[src/rtl/clk_div_pkg.sv]
// Shared types and helpers for the programmable clock divider.
package clk_div_pkg;

  typedef enum logic [1:0] {
    IDLE  = 2'd0,
    RUN   = 2'd1,
    DRAIN = 2'd2
  } state_e;

  localparam int unsigned MIN_DIV = 2;

  // Only the lower bound needs checking; the upper bound is the port width.
  function automatic logic div_legal(input logic [63:0] value);
    return value >= 64'(MIN_DIV);
  endfunction

endpackage

[src/rtl/clk_div_duty.sv]
// 50% duty generation: registered high phase plus a half-cycle extension for odd divisors.
module clk_div_duty
  import clk_div_pkg::*;
#(
  parameter int WIDTH = 30
) (
  input  logic             clk_i,
  input  logic             reset_i,
  input  state_e           state_d_i,
  input  state_e           state_q_i,
  input  logic [WIDTH-1:0] cnt_d_i,
  input  logic [WIDTH-1:0] cur_div_d_i,
  input  logic [WIDTH-1:0] cur_div_q_i,
  output logic             clk_out_o
);

  logic pos_hi_d;
  logic pos_hi_q;
  logic neg_hi_q;

  // Computed from next-state values so pos_hi_q lines up with cnt_q and tick.
  assign pos_hi_d = (state_d_i != IDLE) && (cnt_d_i < (cur_div_d_i >> 1));

  always_ff @(posedge clk_i) begin
    if (reset_i) begin
      pos_hi_q <= 1'b0;
    end else begin
      pos_hi_q <= pos_hi_d;
    end
  end

  always_ff @(negedge clk_i) begin
    if (reset_i) begin
      neg_hi_q <= 1'b0;
    end else begin
      neg_hi_q <= pos_hi_q;
    end
  end

  // Gating on state keeps the output low right after reset, before neg_hi clears.
  assign clk_out_o = (state_q_i != IDLE) & (pos_hi_q | (cur_div_q_i[0] & neg_hi_q));

endmodule

[src/rtl/clk_div_prog.sv]
// Runtime-programmable integer divider: control FSM, period counter and divisor staging.
//
//   state | meaning
//   IDLE  | stopped, cnt held at 0, clk_out low
//   RUN   | counting periods 0..cur_div-1
//   DRAIN | enable dropped; finishing the current period, then IDLE
module clk_div_prog
  import clk_div_pkg::*;
#(
  parameter int          WIDTH       = 30,
  parameter int unsigned DEFAULT_DIV = 2000001
) (
  input  logic             clk,
  input  logic             reset,
  input  logic             enable,
  input  logic [WIDTH-1:0] div_in,
  input  logic             div_load,
  output logic             div_busy,
  output logic             div_err,
  output logic             clk_out,
  output logic             tick,
  output logic             running,
  output logic [WIDTH-1:0] cur_div
);

  localparam logic [WIDTH-1:0] DEF_DIV = WIDTH'(DEFAULT_DIV);

  state_e           state_q, state_d;
  logic [WIDTH-1:0] cnt_q, cnt_d;
  logic [WIDTH-1:0] cur_div_q, cur_div_d;
  logic [WIDTH-1:0] pend_div_q, pend_div_d;
  logic             pend_valid_q, pend_valid_d;
  logic             div_err_q, div_err_d;
  logic             load_ok;
  logic             boundary;

  assign load_ok   = div_load && div_legal(64'(div_in));
  assign div_err_d = div_load && !div_legal(64'(div_in));
  assign boundary  = (state_q != IDLE) && (cnt_q == cur_div_q - WIDTH'(1));

  always_comb begin
    state_d      = state_q;
    cnt_d        = cnt_q;
    cur_div_d    = cur_div_q;
    pend_div_d   = pend_div_q;
    pend_valid_d = pend_valid_q;

    case (state_q)
      IDLE: begin
        if (load_ok) cur_div_d = div_in;
        if (enable) state_d = RUN;
      end
      RUN: begin
        if (!enable) state_d = DRAIN;
      end
      DRAIN: begin
        if (enable) state_d = RUN;
        else if (boundary) state_d = IDLE;
      end
      default: state_d = IDLE;
    endcase

    if (state_q == IDLE) begin
      cnt_d = '0;
    end else begin
      cnt_d = boundary ? '0 : cnt_q + WIDTH'(1);
      // The boundary consumes the older pending value; a coincident load waits a period.
      if (boundary && pend_valid_q) begin
        cur_div_d    = pend_div_q;
        pend_valid_d = 1'b0;
      end
      if (load_ok) begin
        pend_div_d   = div_in;
        pend_valid_d = 1'b1;
      end
    end
  end

  always_ff @(posedge clk) begin
    if (reset) begin
      state_q      <= IDLE;
      cnt_q        <= '0;
      cur_div_q    <= DEF_DIV;
      pend_div_q   <= '0;
      pend_valid_q <= 1'b0;
      div_err_q    <= 1'b0;
    end else begin
      state_q      <= state_d;
      cnt_q        <= cnt_d;
      cur_div_q    <= cur_div_d;
      pend_div_q   <= pend_div_d;
      pend_valid_q <= pend_valid_d;
      div_err_q    <= div_err_d;
    end
  end

  clk_div_duty #(
    .WIDTH(WIDTH)
  ) u_duty (
    .clk_i       (clk),
    .reset_i     (reset),
    .state_d_i   (state_d),
    .state_q_i   (state_q),
    .cnt_d_i     (cnt_d),
    .cur_div_d_i (cur_div_d),
    .cur_div_q_i (cur_div_q),
    .clk_out_o   (clk_out)
  );

  assign running  = (state_q != IDLE);
  assign tick     = running && (cnt_q == '0);
  assign div_busy = pend_valid_q;
  assign div_err  = div_err_q;
  assign cur_div  = cur_div_q;

endmodule

[config.mk]
export PLATFORM = ihp-sg13g2
export DESIGN_NAME = clk_div_prog
export DESIGN_NICKNAME = d
export VERILOG_FILES = /design/src/rtl/clk_div_pkg.sv /design/src/rtl/clk_div_duty.sv /design/src/rtl/clk_div_prog.sv
export SDC_FILE = /design/constraint.sdc
export NUM_CORES = 1
export LEC_CHECK = 0
export BUFFER_PORTS_ARGS = -buffer_cell sg13g2_buf_4
export CORE_UTILIZATION = 61
export CTS_CLUSTER_SIZE = 4
export DETAILED_ROUTE_END_ITERATION = 7
export PLACE_DENSITY = 0.88
export SYNTH_ARGS = -nofsm -noshare
export SYNTH_HDL_FRONTEND = slang
export SYNTH_HIERARCHICAL = 1
export SYNTH_SLANG_ARGS = --single-unit
export TNS_END_PERCENT = 20
[constraint.sdc]
create_clock -name clk -period 3.1 [get_ports clk]
set_clock_uncertainty 0.15 [all_clocks]
set_input_delay 0.31 -clock clk [delete_from_list [all_inputs] [get_ports clk]]
set_output_delay 0.31 -clock clk [all_outputs]
set_load 0.05 [all_outputs]
-- Word-level counts from Yosys, hierarchy flattened
Cells that the tools add are included.
- memories: 0
- memory bits (writable): 0
- bits of input ports: 34
- bits in latches: 0
- flip-flop bits (word level): 96
- ROM bits: 0
- output and inout port bits: 35
- logic and storage cells: 46
- bitwise gates (word level): 4
- reductions and logical operators: 14
- eq/ne operators: 3
- magnitude comparators: 2
- shift-type cells: 0
- multiply operators: 0
- add/sub/neg operators: 2
- muxes and demuxes: 13
- div/mod/pow operators: 0
- operator list (operator ; count):
    $mux 30 ; 6
    $add 30x1->30 const B ; 1
    $eq 30x30->1 ; 1
    $ge 30x2->1 const B ; 1
    $logic_not 30->1 ; 1
    $lt 30x29->1 ; 1
    $sub 30x1->30 const B ; 1
    $mux 2 ; 4
    $logic_and 1x1->1 ; 6
    $pmux 2 s3 ; 1
    $reduce_bool 2->1 ; 3
    $reduce_and 2->1 ; 2
    $and 1x1->1 ; 2
    $eq 2x1->1 const B ; 1
    $eq 2x2->1 const B ; 1
    $logic_not 2->1 ; 1
    $mux 1 ; 2
    $logic_not 1->1 ; 1
    $not 1->1 ; 1
    $or 1x1->1 ; 1

-- Depth between registers and ports, before layout
Gate-level depths: netlist of run 1.
- depth in word-level cells: 8
- mapped depth: 19
- mapped depth without buffers: 14

-- Cells and area by module
Netlist of run 1, hierarchy kept.
- by module, submodules not included (module ; instances ; cells each ; area an instance (um^2)):
    clk_div_prog ; 1 ; 731 ; 11975.0
    clk_div_duty ; 1 ; 121 ; 1206.5

==> impl_metrics.ini, run 1 <==
[cts]
clock_tree.buffer_depth = 2
cts_tree = done
cts-root-buf = buf_8
clk_transition_reported_paths_ps = 30
ctsHtreeMaxLevel = 4
cts-hold-fix-buffers = 0
clock_sinks = 96
clock_latency_ps = 300
cts_inserted_buffers = 17

[floorplanning]
ioPinCount = 69
initial_utilization_pct = 62.6
fp.coreArea_um2 = 21000
num_rows = 38
tapCellCount = 0
chipWidth_um = 182
die_h_um = 182
dieArea_um2 = 33100

[placed_design]
place_inst = 1041
post-dp-hpwl_mm = 22.6
gp_congestion = 0.500
port_buffer_count = 68

[pwr]
power.ir.vdd_worst_uv = 3610
cellLeakagePower_nw = 447
combinationalPowerShare_pct = 13.1
total_power_w = 0.00334
power_report.internal_total_w = 0.00269
netSwitchingPower_w = 0.000646
power_density_nw_per_um2 = 214
power_switching_share_pct = 19.4
clockPowerShare_pct = 34.5
seq_power_share_pct = 52.4

[finish]
layout.filler_cells = 902
final_util_pct = 74.1
antenna_cells = 0
share_of_final_layout_standard_cells_stronger_than_drive_strength_1_pct = 12.4
finalNetCount = 1113
final-instance-count-excl-fill = 1078
areaGrowthSynthToFinish_pct = 18.4

[worst_setup_path]
timing.critical_path.required_ps = 3130
timing.critical_path.to_type = flip-flop
worst_r2r_startpoint = cur_div[3]
cp_max_fo = 8
cp-startpoint = cur_div[3]
crit_path_start_kind = flip-flop
worst-endpoint-arrival_ps = 3040
cp_class = reg -> reg

[global_route]
globalRouteTotalUtil_pct = 11.6
grt_total_ovfl = 0
grt_pass1_vias = 6502
initial_antenna_violation_count = 0
grt_first_pass_wirelength_mm = 43.8
grt_start_max_net_pins = 17

[sta]
setup_violations = 0
clock.fmax_ghz = 0.333
fanout_violations = 1
final-hold-violation-count = 0
max_slew_margin_pct = 82.0
finalWorstPathRequiredPeriod_ps = 3010
worstMarginPinSlew_ps = 453
period_share_pct = 97.0
final_max_slew_viol_count = 0

[drt]
antenna_violating_nets_post_route = 0
drt_first_pass_iters = 5
wirelength_metal2_mm = 14.6
drc = 0
detailroute.via_count = 6792
drt-total-wl_mm = 29.2
initialDrtViolationCount = 525
dr_wl_metal4_mm = 2.06
wl_per_cell_um = 27.1
routed-wl-metal3_mm = 12.5
route.detailed.vias_per_inst = 6.30

[synthesis]
syn-mean-instance-area_um2 = 15.5
synth_area_um2 = 13200
ys.warnings.count = 4
syn-instance-count = 851

[outcome]
status = finished, violations left
violations = max-fanout violations

[worst_hold_path]
hold_class = in -> reg
worst_hold_startpoint = div_load

[job]
cap_viol_max_count = 0
## timing repair
action | in CTS | in global routing
setup endpoints to repair | 0 | 1
resized for setup | 0 | 23
setup buffers | 0 | 19
## path summary, 6_finish.rpt
| kind | end | slack, ps | cells after the start |
|---|---|---|---|
| setup / recovery | u_duty/pos_hi_q | 90 | 19 |
| hold / removal | div_err | 20 | 3 |
| setup reg to reg | u_duty/pos_hi_q | 90 | 19 |
| hold reg to reg | pend_div_q[0] | 160 | 2 |
## registers in the layout, summed over array words and instances (netlist names)
signal	flops
u_duty/pos_hi_q	1
pend_div_q	30
div_busy	1
state_q	2
cnt_q	30
cur_div	30
u_duty/neg_hi_q	1
div_err	1
## final cells by class
cell class / count / area (um2) / area share, %
clock buffer: 18 / 757 / 4.86
clock inverter: 1 / 5.44 / 0.0349
inverter: 29 / 158 / 1.01
multi-input combinational: 660 / 7350 / 47.1
sequential: 96 / 4700 / 30.2
tie: 96 / 697 / 4.47
timing repair buffer: 178 / 1920 / 12.3
## cell usage in the layout, fill, tap and decap left out, types with 16 or more instances in the layout
cell / count
buf_1: 91
inv_1: 30
mux2_1: 88
nand2b_1: 29
nor4_1: 22
o21ai_1: 26
tiehi: 96
a21oi_1: 48
xor2_1: 28
buf_16: 16
or2_1: 21
nand4_1: 21
nand2_1: 81
nor2_1: 58
nor3_1: 40
xnor2_1: 30
dfrbpq_1: 96
nor2b_1: 72
buf_4: 75
nand3_1: 17
## per-stage QoR
stage / setup WS [ps] / TNS (ps) / hold WS (ps) / cell area (um2)
5_1_grt: -89.7 / -89.7 / 12.7 / 15600
3_5_place_dp: 63.7 / 0 / 150 / 14600
2_1_floorplan: 130 / 0 / 126 / 13800
4_1_cts: 34.8 / 0 / 1.95 / 15300
6_report: 93.5 / 0 / 24.3 / 15600
3_3_place_gp: 111 / 0 / 139 / 14600
## per-layer routing
metal / track usage [%] / vias to the layer above / part of all wire (%)
Metal1: - / 3352 / -
Metal2: 29.8 / 3081 / 50
Metal3: 18.0 / 357 / 43
Metal4: 0.190 / 2 / 7.1
Metal5: 0 / - / 0.14
## worst max-delay path, cell delays in order (launching register included)
cell and delay, ps:
dfrbpq_1 220, nor4_2 130, buf_2 140, nand3_1 100
buf_4 130, nor4_2 150, xnor2_1 130, nand3_1 110
or4_1 260, o21ai_1 160, buf_4 150, buf_1 100
nor2_1 80, nor2b_2 110, nor4_2 190, nand4_1 180
buf_1 110, a21oi_1 80, a221oi_1 90, a21o_1 130
## power groups by stage
stage / clock (W) / sequential, W / combinational [W]
2_1_floorplan: 0.00000241 / 0.00179 / 0.000261
3_3_place_gp: 0.00000241 / 0.00176 / 0.000404
3_5_place_dp: 0.00000241 / 0.00176 / 0.000412
4_1_cts: 0.00116 / 0.00175 / 0.000416
5_1_grt: 0.00121 / 0.00175 / 0.000466
6_report: 0.00115 / 0.00175 / 0.000435
Note: power is estimated with default switching activity, not from simulation.
==> run 2: changes to the inputs <==
Settings changed: ABC_AREA set to 1, CORE_UTILIZATION 61 to 60.
==> run 2 against run 1 <==
- wire length increased by 69%
- global-route usage increased by 6.6 points
- register-to-register slack got worse by 1600 ps
- largest cell class unchanged
- sequential cell count unchanged
- the run ends with max-fanout violations, negative setup slack unresolved
- area after synthesis decreased by 9.7%
- highest routed layer unchanged
- clock power increased by 12%
- critical path type unchanged
- critical path depth increased by 18
- design area increased by 9.1%
- utilization increased by 15 points
- fmax decreased by 34%
- sequential share of layout area decreased by 2.5 points
- synthesized cell count increased by 9.2%
==> impl_metrics.ini, run 2 <==
[floorplanning]
ioPinCount = 69
num_rows = 36
dieArea_um2 = 30900
tapCellCount = 0
die_h_um = 176
initial_utilization_pct = 62.3
fp.coreArea_um2 = 19100
chipWidth_um = 176

[placed_design]
post-dp-hpwl_mm = 23.9
gp_congestion = 0.510
dp_worst_setup_slack_ps = -770
place_inst = 1296
port_buffer_count = 68

[worst_setup_path]
cp-startpoint = cur_div[0]
reg2regPathDepth = 37
worst_r2r_startpoint = cur_div[0]
timing.rr.end = u_duty/pos_hi_q
critPathMaxStageDelay_ps = 210
timing.critical_path.required_ps = 3140
timing.critical_path.to_type = flip-flop
setup_crit_end = u_duty/pos_hi_q
cp_max_fo = 6
worst-endpoint-arrival_ps = 4610
cp_class = reg -> reg
crit_path_start_kind = flip-flop
timing.reg2reg.setup_slack_ps = -1470
slowest_stage = nand4_1

[cts]
clock_tree.buffer_depth = 2
clk_transition_reported_paths_ps = 30
cts-root-buf = buf_8
cts_inserted_buffers = 17
ctsHtreeMaxLevel = 4
clock_latency_ps = 310
cts-hold-fix-buffers = 0
clock_sinks = 96
cts_tree = done

[drt]
drc = 0
initialDrtViolationCount = 1718
antenna_violating_nets_post_route = 0
wl_per_cell_um = 36.1
detailroute.via_count = 10100
drt_first_pass_iters = 5
route.detailed.vias_per_inst = 7.39
wirelength_metal2_mm = 17.7
routed-wl-metal3_mm = 17.4
dr_wl_metal4_mm = 13.4
drt-total-wl_mm = 49.3

[worst_hold_path]
hold_class = in -> reg
worst_hold_startpoint = div_load

[synthesis]
synth_area_um2 = 11900
syn-instance-count = 929
ys.warnings.count = 4
syn-mean-instance-area_um2 = 12.8

[pwr]
power_density_nw_per_um2 = 213
cellLeakagePower_nw = 311
power.ir.vdd_worst_uv = 4580
total_power_w = 0.00363

[sta]
unrepaired_setup_endpoints_after_global_routing = yes
setup_violations = 63
finalWorstPathRequiredPeriod_ps = 4570
final_max_slew_viol_count = 0
period_share_pct = 147
layout_setup_ws_ps = -1470
final-hold-violation-count = 0
fanout_violations = 1
worstMarginPinSlew_ps = 374
clock.fmax_ghz = 0.219
fin_setup_tns_ps = -40770
max_slew_margin_pct = 85.1

[finish]
finalNetCount = 1385
layout_commonest_cell = buf_1
final-instance-count-excl-fill = 1364
layout.cells.most_common_list = 256 x buf_1, 144 x nand2_1, 120 x inv_1
share_of_final_layout_standard_cells_stronger_than_drive_strength_1_pct = 17.2
areaGrowthSynthToFinish_pct = 42.9
antenna_cells = 0

[global_route]
grt_start_max_net_pins = 17
grt_pass1_vias = 8569
grt_first_pass_wirelength_mm = 62.4
grt_total_ovfl = 0
globalRouteTotalUtil_pct = 18.2
initial_antenna_violation_count = 0

[outcome]
status = finished, violations left
violations = max-fanout violations, negative setup slack

[job]
cap_viol_max_count = 0
==> run 2: cell types whose count changed in the layout (fill, tap and decap cells not counted), moves of 19 or more <==
cell / delta
a21oi_1: +19
buf_1: +165
inv_1: +90
mux2_1: -87
nand2_1: +63
nand2_2: +43
nand3_1: +22
nand4_1: +25
nor2_1: +20
nor2b_1: -64
o21ai_1: +30
or2_1: -21
xor2_1: -23
==> run 2: report_power, final <==
group / internal (W) / total, W / switching, W
clock: 0.000830 / 0.00129 / 0.000457
sequential: 0.00173 / 0.00177 / 0.0000352
combinational: 0.000202 / 0.000572 / 0.000370
==> run 2: critical path, delay by kind of cell (launching register included) <==
family | cells | cell delay, ps
DFF | 1 | 200
buffers and inverters | 5 | 540
AOI/OAI and AO/OA | 1 | 60
xor gates and xnor gates | 2 | 240
and+or+nand+nor | 29 | 3240
==> run 2: worst min-delay path by stage <==
stage                          to  slack [ps]  depth (start not counted)
CTS                       div_err           8                          2
global route              div_err           8                          2
finish                    div_err          30                          2
floorplan           pend_div_q[5]         120                          2
detailed placement  pend_div_q[2]         130                          2
global placement    pend_div_q[7]         130                          2
==> run 2: cell type report <==
class | count | area (um2)
multi-input combinational | 660 | 6360
inverter | 122 | 680
tie | 96 | 697
clock buffer | 32 | 858
sequential | 96 | 4710
clock inverter | 1 | 5.44
fill | 461 | 2080
timing repair buffer | 357 | 3690
==> run 2: routing by layer <==
metal   GRT usage (%)  vias to the layer above  share of wire [%]
Metal4           6.59                      168                 27
Metal3           24.3                     1643                 35
Metal1              -                     3870                  -
Metal5          0.217                        -                1.6
Metal2           45.1                     4394                 36
==> run 2: what timing repair did <==
action                                  CTS  global route
gates resized for setup                  72            52
pin swaps                                23            32
cloned                                    0             0
setup buffers                            29            21
endpoints found under the setup margin   55            63
==> run 2: stage by stage <==
step | instance area, um2 | util [%] | hold slack (ps)
floorplan | 12600 | - | 116
global placement | 15100 | 79.2 | 125
detailed placement | 15100 | 79.2 | 131
CTS | 16600 | 87.1 | 7.56
global route | 17000 | 89.1 | 7.87
finish | 17000 | 89.1 | 31.8
==> run 3: changes to the inputs <==
Settings changed: SETUP_SLACK_MARGIN set to 0.3.
==> run 3 against run 2 <==
- the flow still finishes with violations (max-fanout violations, negative setup slack)
- worst setup slack got worse by 330 ps
- highest routed layer unchanged
- die area unchanged
- largest cell class unchanged
- first-iteration DRC count increased by 8.0%
==> impl_metrics.ini, run 3 (synthesis results as in run 2) <==
[finish]
final-instance-count-excl-fill = 1415
areaGrowthSynthToFinish_pct = 48.8
final_util_pct = 92.8
post-route-cell-area_um2 = 17700
finalNetCount = 1436
layout_commonest_cell = buf_1
layout.cells.most_common_list = 277 x buf_1, 122 x nand2_1, 118 x inv_1
layout.filler_cells = 322
antenna_cells = 0
share_of_final_layout_standard_cells_stronger_than_drive_strength_1_pct = 21.8

[outcome]
status = finished, violations left
violations = max-fanout violations, negative setup slack

[floorplanning]
ioPinCount = 69
chipWidth_um = 176
num_rows = 36
fp.coreArea_um2 = 19100
tapCellCount = 0
dieArea_um2 = 30900
die_h_um = 176
initial_utilization_pct = 62.3

[global_route]
grt_start_max_net_pins = 17
globalRouteTotalUtil_pct = 20.5
grt_pass1_vias = 9174
grt_total_ovfl = 0
initial_antenna_violation_count = 0
grt_first_pass_wirelength_mm = 69.4

[pwr]
power_density_nw_per_um2 = 209
seq_power_share_pct = 47.8
power.ir.vdd_worst_uv = 5060
power_report.internal_total_w = 0.00278
netSwitchingPower_w = 0.000927
power_switching_share_pct = 25.0
total_power_w = 0.00370
clockPowerShare_pct = 35.3
combinationalPowerShare_pct = 16.9
cellLeakagePower_nw = 298

[cts]
cts-root-buf = buf_8
ctsHtreeMaxLevel = 4
cts_tree = done
clock_latency_ps = 310
clock_tree.buffer_depth = 2
clk_transition_reported_paths_ps = 30
clock_sinks = 96
cts_inserted_buffers = 17

[sta]
final_max_slew_viol_count = 0
finalWorstPathRequiredPeriod_ps = 4890
clock.fmax_ghz = 0.204
layout_setup_ws_ps = -1790
unrepaired_setup_endpoints_after_global_routing = yes
fanout_violations = 1
worstMarginPinSlew_ps = 453
period_share_pct = 158
max_slew_margin_pct = 81.9
fin_setup_tns_ps = -50560
setup_violations = 63
final-hold-violation-count = 0

[drt]
detailroute.via_count = 10900
drt-total-wl_mm = 57.5
routed-wl-metal3_mm = 19.6
wl_per_cell_um = 40.6
drt_first_pass_iters = 6
wirelength_metal2_mm = 19.4
dr_wl_metal4_mm = 16.7
drc = 0
top_layer = Metal5
route.detailed.vias_per_inst = 7.73
initialDrtViolationCount = 1856
antenna_violating_nets_post_route = 0

[worst_hold_path]
worst_hold_startpoint = div_in[27]
timing.hold.worst_path_depth = 3
min_delay_endpoint = pend_div_q[27]
hold_class = in -> reg

[worst_setup_path]
crit_path_start_kind = flip-flop
timing.critical_path.required_ps = 3140
path_delay_family = simple AND/OR/NAND/NOR gates
timing.rr.end = u_duty/pos_hi_q
critical_path.n_buffers_inverters = 8
crit_top_cell = nand3_1
critPathMaxStageDelay_ps = 260
slowest_stage = nand3_1
cp_class = reg -> reg
timing.reg2reg.setup_slack_ps = -1790
cp_max_fo = 7
reg2regPathDepth = 35
worst_r2r_startpoint = cur_div[1]
worst-endpoint-arrival_ps = 4940
cp-startpoint = cur_div[1]
timing.critical_path.to_type = flip-flop

[job]
cap_viol_max_count = 0

[placed_design]
port_buffer_count = 68
post_dp_cell_area_um2 = 15200
place_inst = 1308
gp_congestion = 0.517
post-dp-hpwl_mm = 24.0
==> run 3: cell types whose count changed in the layout (fill, tap and decap cells not counted), moves of 11 or more <==
cell / change
buf_2: +28
nand2_1: -22
nand2_2: +22
buf_1: +21
a21oi_1: -11
a21oi_2: +11
==> run 3: power groups by stage <==
stage	logic [W]	clock network, W	registers (W)
2_1_floorplan	0.000207	0.00000241	0.00181
3_3_place_gp	0.000410	0.00000241	0.00177
3_5_place_dp	0.000427	0.00000241	0.00177
4_1_cts	0.000476	0.00125	0.00176
5_1_grt	0.000637	0.00134	0.00177
6_report	0.000627	0.00131	0.00177
==> run 3: repair_timing <==
item	in CTS	in global routing
pin swaps	32	45
setup buffers	50	24
gates resized for setup	76	125
hold endpoints to repair	0	1
hold buffers	0	1
endpoints found under the setup margin	64	64
==> run 3: area by class of cell <==
type                    count  area, um2  share of cell area [%]
clock buffers              32        858                    4.85
tie cells                  96        697                    3.94
clock inverters             1       5.44                  0.0308
multi-input cells         660       6530                    36.9
inverters                 122        684                    3.86
repair buffers            408       4210                    23.8
flip-flops and latches     96       4710                    26.6
==> run 3: how the worst max path moves through the flow <==
stage,to,cells past startpoint,slack (ps)
after global placement,u_duty/pos_hi_q,38,-610
final,u_duty/pos_hi_q,35,-1790
after CTS,u_duty/pos_hi_q,40,-810
after floorplan,u_duty/pos_hi_q,39,-680
after detailed placement,u_duty/pos_hi_q,38,-910
after global routing,u_duty/pos_hi_q,34,-1750
==> run 3: metal layers <==
layer,up-vias,track usage [%]
Metal5,-,0.206
Metal2,4675,49.3
Metal3,1956,26.6
Metal1,3969,-
Metal4,333,9.64
==> run 3: worst register-to-register path, delay by kind of cell (launching register included) <==
kind / cells / stage delay [ps]
flip-flops: 1 / 200
buffers and inverters: 8 / 890
AO/OA/AOI/OAI: 2 / 240
XOR/XNOR: 1 / 140
AND/OR/NAND/NOR: 24 / 3160
==> run 3: through the flow <==
step                      hold slack, ps  setup WS [ps]
final                               80.9          -1790
after floorplan                      116           -676
after global placement               126           -612
after CTS                           5.91           -805
after global routing                39.7          -1750
after detailed placement             131           -906
